`src/rtl/trap_unit.sv`:
```
// Machine-mode trap responder: owns the M-mode trap CSRs and sequences the
// two-cycle redirect/flush that follows a trap entry or MRET at commit.
package trap_pkg;
    typedef enum logic {
        TRAP_ENTER  = 1'b0,
        TRAP_RETURN = 1'b1
    } trap_mode_e;

    typedef struct packed {
        logic        valid;
        trap_mode_e  mode;
        logic [31:0] cause;
        logic [31:0] pc;
        logic [31:0] tval;
    } trap_req_t;
endpackage

module trap_unit
    import trap_pkg::*;
#(
    parameter logic [31:0] RESET_MTVEC = 32'h0000_0000
) (
    input  logic        clk,
    input  logic        reset,
    input  trap_req_t   trap_req_w,
    input  logic        csr_we,
    input  logic [11:0] csr_addr,
    input  logic [31:0] csr_wdata,
    output logic [31:0] csr_rdata,
    output logic        redirect_valid,
    output logic [31:0] redirect_pc,
    output logic        flush_req,
    output logic        busy,
    output logic        mie_o
);
    localparam logic [11:0] A_MSTATUS  = 12'h300;
    localparam logic [11:0] A_MTVEC    = 12'h305;
    localparam logic [11:0] A_MSCRATCH = 12'h340;
    localparam logic [11:0] A_MEPC     = 12'h341;
    localparam logic [11:0] A_MCAUSE   = 12'h342;
    localparam logic [11:0] A_MTVAL    = 12'h343;

    typedef enum logic [1:0] {
        S_IDLE     = 2'd0,
        S_COMMIT   = 2'd1,
        S_REDIRECT = 2'd2
    } state_e;

    state_e      state, state_nx;
    logic        mie, mpie;
    logic [31:2] mtvec;
    logic [31:2] mepc;
    logic [31:0] mscratch, mcause, mtval;
    logic [31:0] target;

    logic accept_enter, accept_return, csr_wr_en;

    // Requests and CSR writes are only honoured in IDLE; later the source has been flushed.
    always_comb begin
        state_nx       = state;
        accept_enter   = 1'b0;
        accept_return  = 1'b0;
        csr_wr_en      = 1'b0;
        case (state)
            S_IDLE: begin
                csr_wr_en = csr_we;
                if (trap_req_w.valid) begin
                    accept_enter  = (trap_req_w.mode == TRAP_ENTER);
                    accept_return = (trap_req_w.mode == TRAP_RETURN);
                    state_nx      = S_COMMIT;
                end
            end
            S_COMMIT:   state_nx = S_REDIRECT;
            S_REDIRECT: state_nx = S_IDLE;
            default:    state_nx = S_IDLE;
        endcase
    end

    // Trap updates are placed after the CSR write so they win on a same-edge collision.
    always_ff @(posedge clk) begin
        if (reset) begin
            state    <= S_IDLE;
            mie      <= 1'b0;
            mpie     <= 1'b0;
            mtvec    <= RESET_MTVEC[31:2];
            mepc     <= '0;
            mscratch <= '0;
            mcause   <= '0;
            mtval    <= '0;
            target   <= '0;
        end else begin
            state <= state_nx;
            if (csr_wr_en) begin
                case (csr_addr)
                    A_MSTATUS: begin
                        mie  <= csr_wdata[3];
                        mpie <= csr_wdata[7];
                    end
                    A_MTVEC:    mtvec    <= csr_wdata[31:2];
                    A_MSCRATCH: mscratch <= csr_wdata;
                    A_MEPC:     mepc     <= csr_wdata[31:2];
                    A_MCAUSE:   mcause   <= csr_wdata;
                    A_MTVAL:    mtval    <= csr_wdata;
                    default: ;
                endcase
            end
            if (accept_enter) begin
                mepc   <= trap_req_w.pc[31:2];
                mcause <= trap_req_w.cause;
                mtval  <= trap_req_w.tval;
                mpie   <= mie;
                mie    <= 1'b0;
                target <= {mtvec, 2'b00};
            end else if (accept_return) begin
                mie    <= mpie;
                mpie   <= 1'b1;
                target <= {mepc, 2'b00};
            end
        end
    end

    always_comb begin
        csr_rdata = '0;
        case (csr_addr)
            A_MSTATUS:  csr_rdata = {19'd0, 2'b11, 3'd0, mpie, 3'd0, mie, 3'd0};
            A_MTVEC:    csr_rdata = {mtvec, 2'b00};
            A_MSCRATCH: csr_rdata = mscratch;
            A_MEPC:     csr_rdata = {mepc, 2'b00};
            A_MCAUSE:   csr_rdata = mcause;
            A_MTVAL:    csr_rdata = mtval;
            default:    csr_rdata = '0;
        endcase
    end

    assign redirect_valid = (state == S_COMMIT);
    assign flush_req      = (state != S_IDLE);
    assign busy           = (state != S_IDLE);
    assign redirect_pc    = (state != S_IDLE) ? target : 32'd0;
    assign mie_o          = mie;
endmodule

```
`config.mk`:
```
export PLATFORM = ihp-sg13g2
export DESIGN_NAME = trap_unit
export DESIGN_NICKNAME = d
export VERILOG_FILES = /design/src/rtl/trap_unit.sv
export SDC_FILE = /design/constraint.sdc
export NUM_CORES = 1
export LEC_CHECK = 0
export ABC_CLOCK_PERIOD_IN_PS = 1490
export BUFFER_PORTS_ARGS = -buffer_cell sg13g2_buf_1
export CAP_MARGIN = 20
export CORE_ASPECT_RATIO = 0.9
export CORE_MARGIN = 20
export CORE_UTILIZATION = 57
export CTS_CLUSTER_DIAMETER = 80
export DETAILED_ROUTE_END_ITERATION = 10
export GPL_ROUTABILITY_DRIVEN = 0
export GPL_TIMING_DRIVEN = 0
export PLACE_DENSITY = 0.83
export SYNTH_ARGS = -nofsm -noshare
export SYNTH_HDL_FRONTEND = slang
export SYNTH_SLANG_ARGS = --single-unit
export TNS_END_PERCENT = 20
```
`constraint.sdc`:
```
create_clock -name clk -period 1.49 [get_ports clk]
set_input_delay 0.0745 -clock clk [delete_from_list [all_inputs] [get_ports clk]]
set_output_delay 0.0745 -clock clk [all_outputs]
set_load 0.005 [all_outputs]
```
---- After elaboration in Yosys (flattened, before gate mapping) ----
Cells that the tools add are included.
cells by class
  equality and inequality tests ........... 8
  mux-type cells .......................... 27
  bitwise operators ....................... 1
  reductions and logical operators ........ 19
operator list
  kind                                                   number
  2-to-1 mux 32 bit                                      9
  case mux 32 bit (6 select lines)                       1
  2-to-1 mux 30 bit                                      3
  equality test 12 x 10 -> 1 bit, second input constant  6
  nonzero test 2 bit                                     8
  AND reduction 2 bit                                    7
  2-to-1 mux 1 bit                                       12
  nonzero test 3 bit                                     2
  case mux 2 bit (2 select lines)                        1
  equality test 2 x 1 -> 1 bit, second input constant    1
  logical NOT 2 bit                                      1
  2-to-1 mux 2 bit                                       1
  inequality test 2 bit, second input constant           1
  OR reduction 2 bit                                     1
  NOT 1 bit                                              1
word-level totals
  register bits after elaboration ......... 190
  input bits .............................. 145
  output and inout bits ................... 68
  logic and storage cells ................. 64

---- Logic depth before layout (Yosys ltp) ----
Gate-level depths: netlist of run 1.
  depth after elaboration ................. 5
  mapped depth ............................ 9
  mapped depth without buffers ............ 6

---- Worst setup path after synthesis of run 1 ----
Ideal clock, no wire load.
  path kind ............................... flip-flop to flip-flop
  start point ............................. reg state[1]
  end point ............................... reg mepc[7] in the netlist's numbering
  setup time .............................. 0.124 ns
  arrival ................................. 1.090 ns
  required time ........................... 1.366 ns
  path slack .............................. 0.276 ns
  cell stages (with the launch flop) ...... 10
  path buffers ............................ 4
  clock period less this slack ............ 1.214 ns
  cell sequence ........................... dfrbpq_1 > nor2_1 > buf_2 > and4_1 > buf_2 > and4_1 > buf_2 > buf_4 > mux2_1 > a21oi_1
between the ends
  longest elaborated chain between the ends .. 4
  elaborated cells between the ends (all ways) .. 7
  those cells by class .................... mux (3); reduce/logical (4)
RTL lines
  element                               RTL line  RTL
  from (decl)                           49        state_e state, state_nx;
  from (signal assigned)                92        state <= state_nx;
  logical NOT 2 bit (*)                 64        case (state)
  2-to-1 mux 1 bit                      64
  nonzero test 2 bit (no source line)   n/a
  AND reduction 2 bit (no source line)  n/a
  to (signal assigned)                  101       A_MEPC: mepc <= csr_wdata[31:2];
  to (signal assigned)                  108       mepc <= trap_req_w.pc[31:2];
  to (decl)                             52        logic [31:2] mepc;
Mark *: on every way between the ends. The rest lies on a longest branch, timed or not.
A chain may end at the register's enable or synchronous reset.

---- Final worst setup path of run 1 ----
  start point ............................. in csr_addr[0]
  end point ............................... out csr_rdata[7]
between the ends
  longest elaborated chain between the ends .. 2
  elaborated cells between the ends (all ways) .. 7
  those cells by class .................... eq/ne (6); mux (1)
RTL lines
  element                               RTL line  RTL
  from (decl)                           27        input logic [11:0] csr_addr,
  equality test 12 x 10 -> 1 bit        124       case (csr_addr)
  case mux 32 bit (6 select lines) (*)  124
  to (decl)                             29        output logic [31:0] csr_rdata,
Marked as above.

==> metrics.md, run 1 <==
| Metric | Value |
|---|---|
| Top-area cell type share of the netlist area | 47.5% |
| Multi-input logic area | 8990 µm² |
| CP Class | input port to output pin |
| Leakage | 559 nW |
| Pre-antenna DRT Iters | 5 |
| Final setup margin | -0.0832 ns |
| Vias | 13300 |
| Clock Pin Slew Worst Setup and Hold Paths | 0.03 ns |
| CTS H-tree lvls | 5 |
| Worst Hold Depth | 4 |
| First-pass GRT wire length | 91.7 mm |
| Fill count | 1122 |
| Drt via density | 6.50 |
| Worst clock skew | 0.00709 ns |
| Violated checks | fanout limit, setup timing |
| # nets final | 2191 |
| Total wire length | 68.8 mm |
| I/O pins | 213 |
| Initial DRC Count | 1464 |
| CTS Buf Count | 49 |
| Arr. time, crit path | 1.50 ns |
| F_max | 636 MHz |
| Worst Max-Slew Pin Slew | 0.447 ns |
| Die W | 236 µm |
| Root Buffer Master | buf_8 |
| Top post-synthesis cells by area | dfrbpq_1 (47%), a21oi_1 (8.9%), nand2_1 (7.9%) |
| Worst path slowest cell | nand4_1 |
| Post-synth top area cell | dfrbpq_1 |
| WP data required | 1.42 ns |
| Largest net degree at the start of global routing | 17 |
| Register area share after synthesis | 47.5% |
| Worst VDD drop | 10.0 mV |
| Pins over their fanout limit | 1 |
| Vias in the first global route | 12100 |
| Power Dens Cells | 475 nW/µm² |
| DRT antenna net count | 0 |
| All-layer global routing usage | 16.3% |
| Global route overflow | 0 |
| Die Y | 216 µm |
| Nature of the critical path endpoint | output pin |
| Port bufs | 206 |
| Number of well taps | 0 |
| Total power | 13.5 mW |
| Area grow syn2layout | 44.7% |
| Yosys warning total | 1 |
| Final-report hold violation count | 0 |
| CTS tree | done |
| Count of pins over their slew limit | 0 |
| Residual DRC | 0 |
| Per-cell routed wire length | 33.6 µm |
| Antenna violations before repair | 0 |
| Status | finished with violations |
| Fin crit share | 106% |
| CTS Buffer Depth | 3 |
| Clock Sinks | 190 |
| Slowest Stage Delay on Critical Path | 0.18 ns |
| Clk Latency, worst-skew pair | 0.38 ns |
| Core footprint | 33100 µm² |
| Number of library cell types mapped by synthesis | 34 |
| RSZ-0062 raised after global routing | yes |
| Synth top cells by count | nand2_1 (214), a21oi_1 (193), dfrbpq_1 (190), o21ai_1 (102), nor2_1 (100) |
| Gate Count Post-Synth | 1333 |
| Top-count cell post-synth | nand2_1 |
| Ys flop type | dfrbpq_1 |
| Final setup fails | 11 |
| Initial core utilization | 59.2% |
| Pre-CTS setup slack | -0.572 ns |
| #FFs+latches synth | 190 |
| Crit path time final | 1.57 ns |
| Row count | 45 |
| CP Launch Type | input port |
| Detail Placement HPWL | 47.3 mm |
| Share of cells above drive strength 1 | 12.9% |
| Hold crit path type | input port to flip-flop |
| Reg area | 9310 µm² |
| Max_cap viols | 0 |
| N_diodes | 0 |
| Reg2reg path depth | 11 |
| CP cell instances | buf_1, buf_8, buf_8, nor2b_1, buf_2, buf_2, nand4_1, a21oi_1, a21oi_1, o21ai_1, buf_1 |
| Cell Area, Synth | 19600 µm² |
| Relative slew slack | 82.2% |
| Setup TNS | -0.316 ns |
| Die area | 50900 µm² |
| Syn Area/Cell | 14.7 µm² |
| Crit path max fanout | 8 |
[layer usage]
layer	part of all wire, %	track usage, %	vias up	wire length (µm)
Metal5	0.55	0	-	377
Metal4	14	2.53	52	9690
Metal3	41	24.9	1183	28300
Metal2	44	39.7	6128	30500
Metal1	-	-	5928	-
[sequential cells by signal, summed over array words and instances, names as in the netlist]
| signal | flops |
|---|---|
| mcause | 32 |
| mscratch | 32 |
| mtval | 32 |
| mepc | 30 |
| mtvec | 30 |
| target | 30 |
| state | 2 |
| mie_o | 1 |
| mpie | 1 |
[logic make-up (layout without fill, tap and decap cells)]
family	after synthesis	after routing	share of synthesized area, %
other	2	192	0.0740
AND/OR/NAND/NOR	578	578	25.3
buffers and inverters	168	691	6.99
flip-flops	190	190	47.5
multiplexers	8	8	0.740
AO/OA/AOI/OAI	387	387	19.4
[final timing paths]
check / from / endpoint / slack, ns
min: csr_addr[6] / mie_o / 0.03
max reg2reg: state[1] / mtval[27] / -0.02
max: csr_addr[0] / csr_rdata[7] / -0.08
min reg2reg: target[13] / target[13] / 0.30
[critical path, delay by kind of cell]
kind            cells  cell delay, ns
compound gates      3            0.38
buf+inv             6            0.71
simple gates        2            0.33
[area by class of cell]
class	count	share of cell area, %
Sequential cell	190	32.8
Multi-Input combinational cell	973	31.7
Timing Repair Buffer	474	19.2
Clock buffer	49	5.30
Buffer	124	5.24
Tie cell	192	4.91
Inverter	42	0.818
Clock inverter	2	0.0384
[stage by stage]
step                std cells  instance area, µm²  hold slack (ns)  utilization [%]
floorplan                1523               21000            0.179                -
global placement         1729               22500            0.285             67.8
detailed placement       1837               23300            0.282             70.2
CTS                      2024               27300        0.0000442             82.4
global route             2046               28400           0.0125             85.6
finish                   2046               28400           0.0273             85.6
[cell usage in the layout (no fill, tap or decap), types with 56 or more instances in the layout]
cell type      count
a21oi_1          190
a22oi_1           56
buf_1            346
buf_8             66
dfrbpq_1         189
dlygate4sd3_1    124
nand2_1          213
nor2_1            96
nor2b_1           63
o21ai_1          102
tiehi            190
[power by group]
part	switching [mW]	internal, mW
Sequential	0.107	7.15
Clock	1.66	3.19
Combinational	0.728	0.635
[what timing repair did]
action | in CTS | in global routing
pin swaps | 15 | 19
hold endpoints to repair | 154 | 0
hold buffers | 124 | 0
gates resized for setup | 86 | 108
setup buffers | 13 | 23
endpoints found under the setup margin | 148 | 136
Power figures use the tool's default switching activity.
==> run 2: changes to the inputs <==
--- a/config.mk
+++ b/config.mk
@@ -15,6 +15,7 @@
 export DETAILED_ROUTE_END_ITERATION = 10
 export GPL_ROUTABILITY_DRIVEN = 0
 export GPL_TIMING_DRIVEN = 0
+export MAX_ROUTING_LAYER = Metal4
 export PLACE_DENSITY = 0.83
 export SYNTH_ARGS = -nofsm -noshare
 export SYNTH_HDL_FRONTEND = slang
==> run 2 against run 1 <==
  * The flow still finishes with violations (fanout limit, setup timing)
  * Critical path depth unchanged
  * Largest power group unchanged
  * Flip-flop and latch count unchanged
  * Final area increased by 0.18%
  * Worst hold slack improved by 0.0054 ns
  * Routed wire length decreased by 2.4%
  * Setup slack improved by 0.042 ns
  * Die area unchanged
  * Register-to-register slack got worse by 0.02 ns
==> metrics.md, run 2 (synthesis gave the netlist of run 1 again) <==
| Metric | Value |
|---|---|
| Final setup margin | -0.0408 ns (+0.0423 ns) |
| Final Cell Area | 28400 µm² (+0.18%) |
| Row count | 45 (unchanged) |
| CTS H-tree lvls | 5 (unchanged) |
| Hold crit path type | input port to flip-flop |
| Total power | 13.4 mW (-0.22%) |
| CTS tree | done |
| Arr. time, crit path | 1.78 ns (+0.28 ns) |
| Initial core utilization | 59.2% (unchanged) |
| Root Buffer Master | buf_8 |
| Finished Layout Cells | 2050 (+0.20%) |
| Final-report hold violation count | 0 (unchanged) |
| Power Dens Cells | 473 nW/µm² (-0.40%) |
| Total wire length | 67.2 mm (-2.4%) |
| Clock Pin Slew Worst Setup and Hold Paths | 0.03 ns (about the same) |
| Drt via density | 6.37 (-1.9%) |
| Detail Placement HPWL | 47.3 mm (unchanged) |
| Post-Place Cell Area | 23300 µm² (unchanged) |
| Pins over their fanout limit | 1 (unchanged) |
| Port bufs | 206 (unchanged) |
| Max_cap viols | 0 (unchanged) |
| CP Class | flip-flop to flip-flop |
| Area grow syn2layout | 45.0% |
| Commonest cells after routing, fill and taps aside | buf_1 (351), nand2_1 (213), a21oi_1 (190), tiehi (190), dfrbpq_1 (189) |
| Per-cell routed wire length | 32.8 µm (-2.5%) |
| DP Cell Count | 1837 (unchanged) |
| Clk Latency, worst-skew pair | 0.38 ns (about the same) |
| Post-layout util | 85.8% (+0.15 points) |
| Residual DRC | 0 (unchanged) |
| Fin crit share | 103% (-2.8 points) |
| Nature of the critical path endpoint | flip-flop |
| F_max | 653 MHz (+2.8%) |
| Antenna violations before repair | 0 (unchanged) |
| Initial DRC Count | 1392 (-4.9%) |
| Die W | 236 µm (unchanged) |
| Commonest non-fill, non-tap cell in the layout | buf_1 |
| Share of cells above drive strength 1 | 12.8% (-0.074 points) |
| Vias | 13100 (-1.7%) |
| Global route overflow | 0 (unchanged) |
| # nets final | 2195 (+0.18%) |
| Pre-CTS setup slack | -0.572 ns (unchanged) |
| I/O pins | 213 (unchanged) |
| Die area | 50900 µm² (unchanged) |
| Worst Max-Slew Pin Slew | 0.445 ns (-0.00220 ns) |
| Violated checks | fanout limit, setup timing |
| WP data required | 1.74 ns (+0.32 ns) |
| Core footprint | 33100 µm² (unchanged) |
| Largest regs | mcause x32, mscratch x32, mtval x32 |
| RSZ-0062 raised after global routing | yes |
| Relative slew slack | 82.2% (+0.088 points) |
| N_diodes | 0 (unchanged) |
| First-pass GRT wire length | 92.0 mm (+0.32%) |
| CP Launch Type | flip-flop |
| CTS Buffer Depth | 3 (unchanged) |
| Die Y | 216 µm (unchanged) |
| Count of pins over their slew limit | 0 (unchanged) |
| Crit path time final | 1.53 ns (-0.0423 ns) |
| DRT antenna net count | 0 (unchanged) |
| Final setup fails | 17 (+6) |
| Status | finished with violations |
| Clock Sinks | 190 (unchanged) |
| Pre-antenna DRT Iters | 5 (unchanged) |
| Leakage | 553 nW (-1.0%) |
| Number of well taps | 0 (unchanged) |
| Worst VDD drop | 7.20 mV (-28%) |
| Largest net degree at the start of global routing | 17 (unchanged) |
| All-layer global routing usage | 22.6% (+6.3 points) |
| Vias in the first global route | 12200 (+0.72%) |
| Worst clock skew | 0.00523 ns (-0.00186 ns) |
| Crit path max fanout | 8 (unchanged) |
| CTS Buf Count | 49 (unchanged) |
## run 2: cell types whose count changed in the layout (fill, tap and decap cells not counted), sizes merged
cell / before / now
buf: 523 / 527
## run 2: layout make-up
cell class                      instances  area (µm²)
Timing Repair Buffer                  478        5500
Clock inverter                          2        10.9
Fill cell                            1142        4720
Multi-Input combinational cell        973        8990
Inverter                               42         232
Buffer                                124        1490
Clock buffer                           49        1500
Tie cell                              192        1390
Sequential cell                       190        9310
## run 2: timing repair
action | CTS | global route
pin swaps | 15 | 20
endpoints found under the setup margin | 148 | 136
resized for setup | 86 | 109
hold buffers | 124 | 0
hold endpoints to repair | 154 | 0
setup buffers | 13 | 27
## run 2: through the flow
| step | hold slack (ns) | TNS, ns |
|---|---|---|
| 2_1_floorplan | 0.179 | 0 |
| 3_3_place_gp | 0.285 | -1.90 |
| 3_5_place_dp | 0.282 | -60.86 |
| 4_1_cts | 0.0000442 | -0.0271 |
| 5_1_grt | 0.0133 | -2.44 |
| 6_report | 0.0327 | -0.231 |
## run 2: path summary, 6_finish.rpt
check | from | to | slack, ns | cells past startpoint
worst min-delay path | csr_addr[6] | mie_o | 0.03 | 4
worst max-delay path | state[1] | mtval[13] | -0.04 | 11
worst max register to register | state[1] | mtval[13] | -0.04 | 11
worst min register to register | target[13] | target[13] | 0.30 | 2
## run 2: critical path: stages (launching register included)
cell,delay (ns)
dfrbpq_2,0.18
nor2_2,0.07
buf_8,0.09
nand3b_1,0.19
buf_2,0.16
o21ai_1,0.08
buf_4,0.17
buf_16,0.10
buf_8,0.08
buf_16,0.07
nand3_1,0.10
nor2b_1,0.12
## run 2: routing by layer
layer | up-vias | global-route usage (%) | routed length [µm]
Metal5 | - | - | 0
Metal4 | 0 | 2.55 | 9180
Metal3 | 1117 | 24.9 | 28200
Metal2 | 6008 | 39.7 | 29800
Metal1 | 5943 | - | -
## run 2: report_power, final
part / switching [mW] / total, mW / internal, mW
Combinational: 0.722 / 1.36 / 0.638
Sequential: 0.103 / 7.25 / 7.15
Clock: 1.64 / 4.83 / 3.19
Total: 2.47 / 13.4 / 11.0
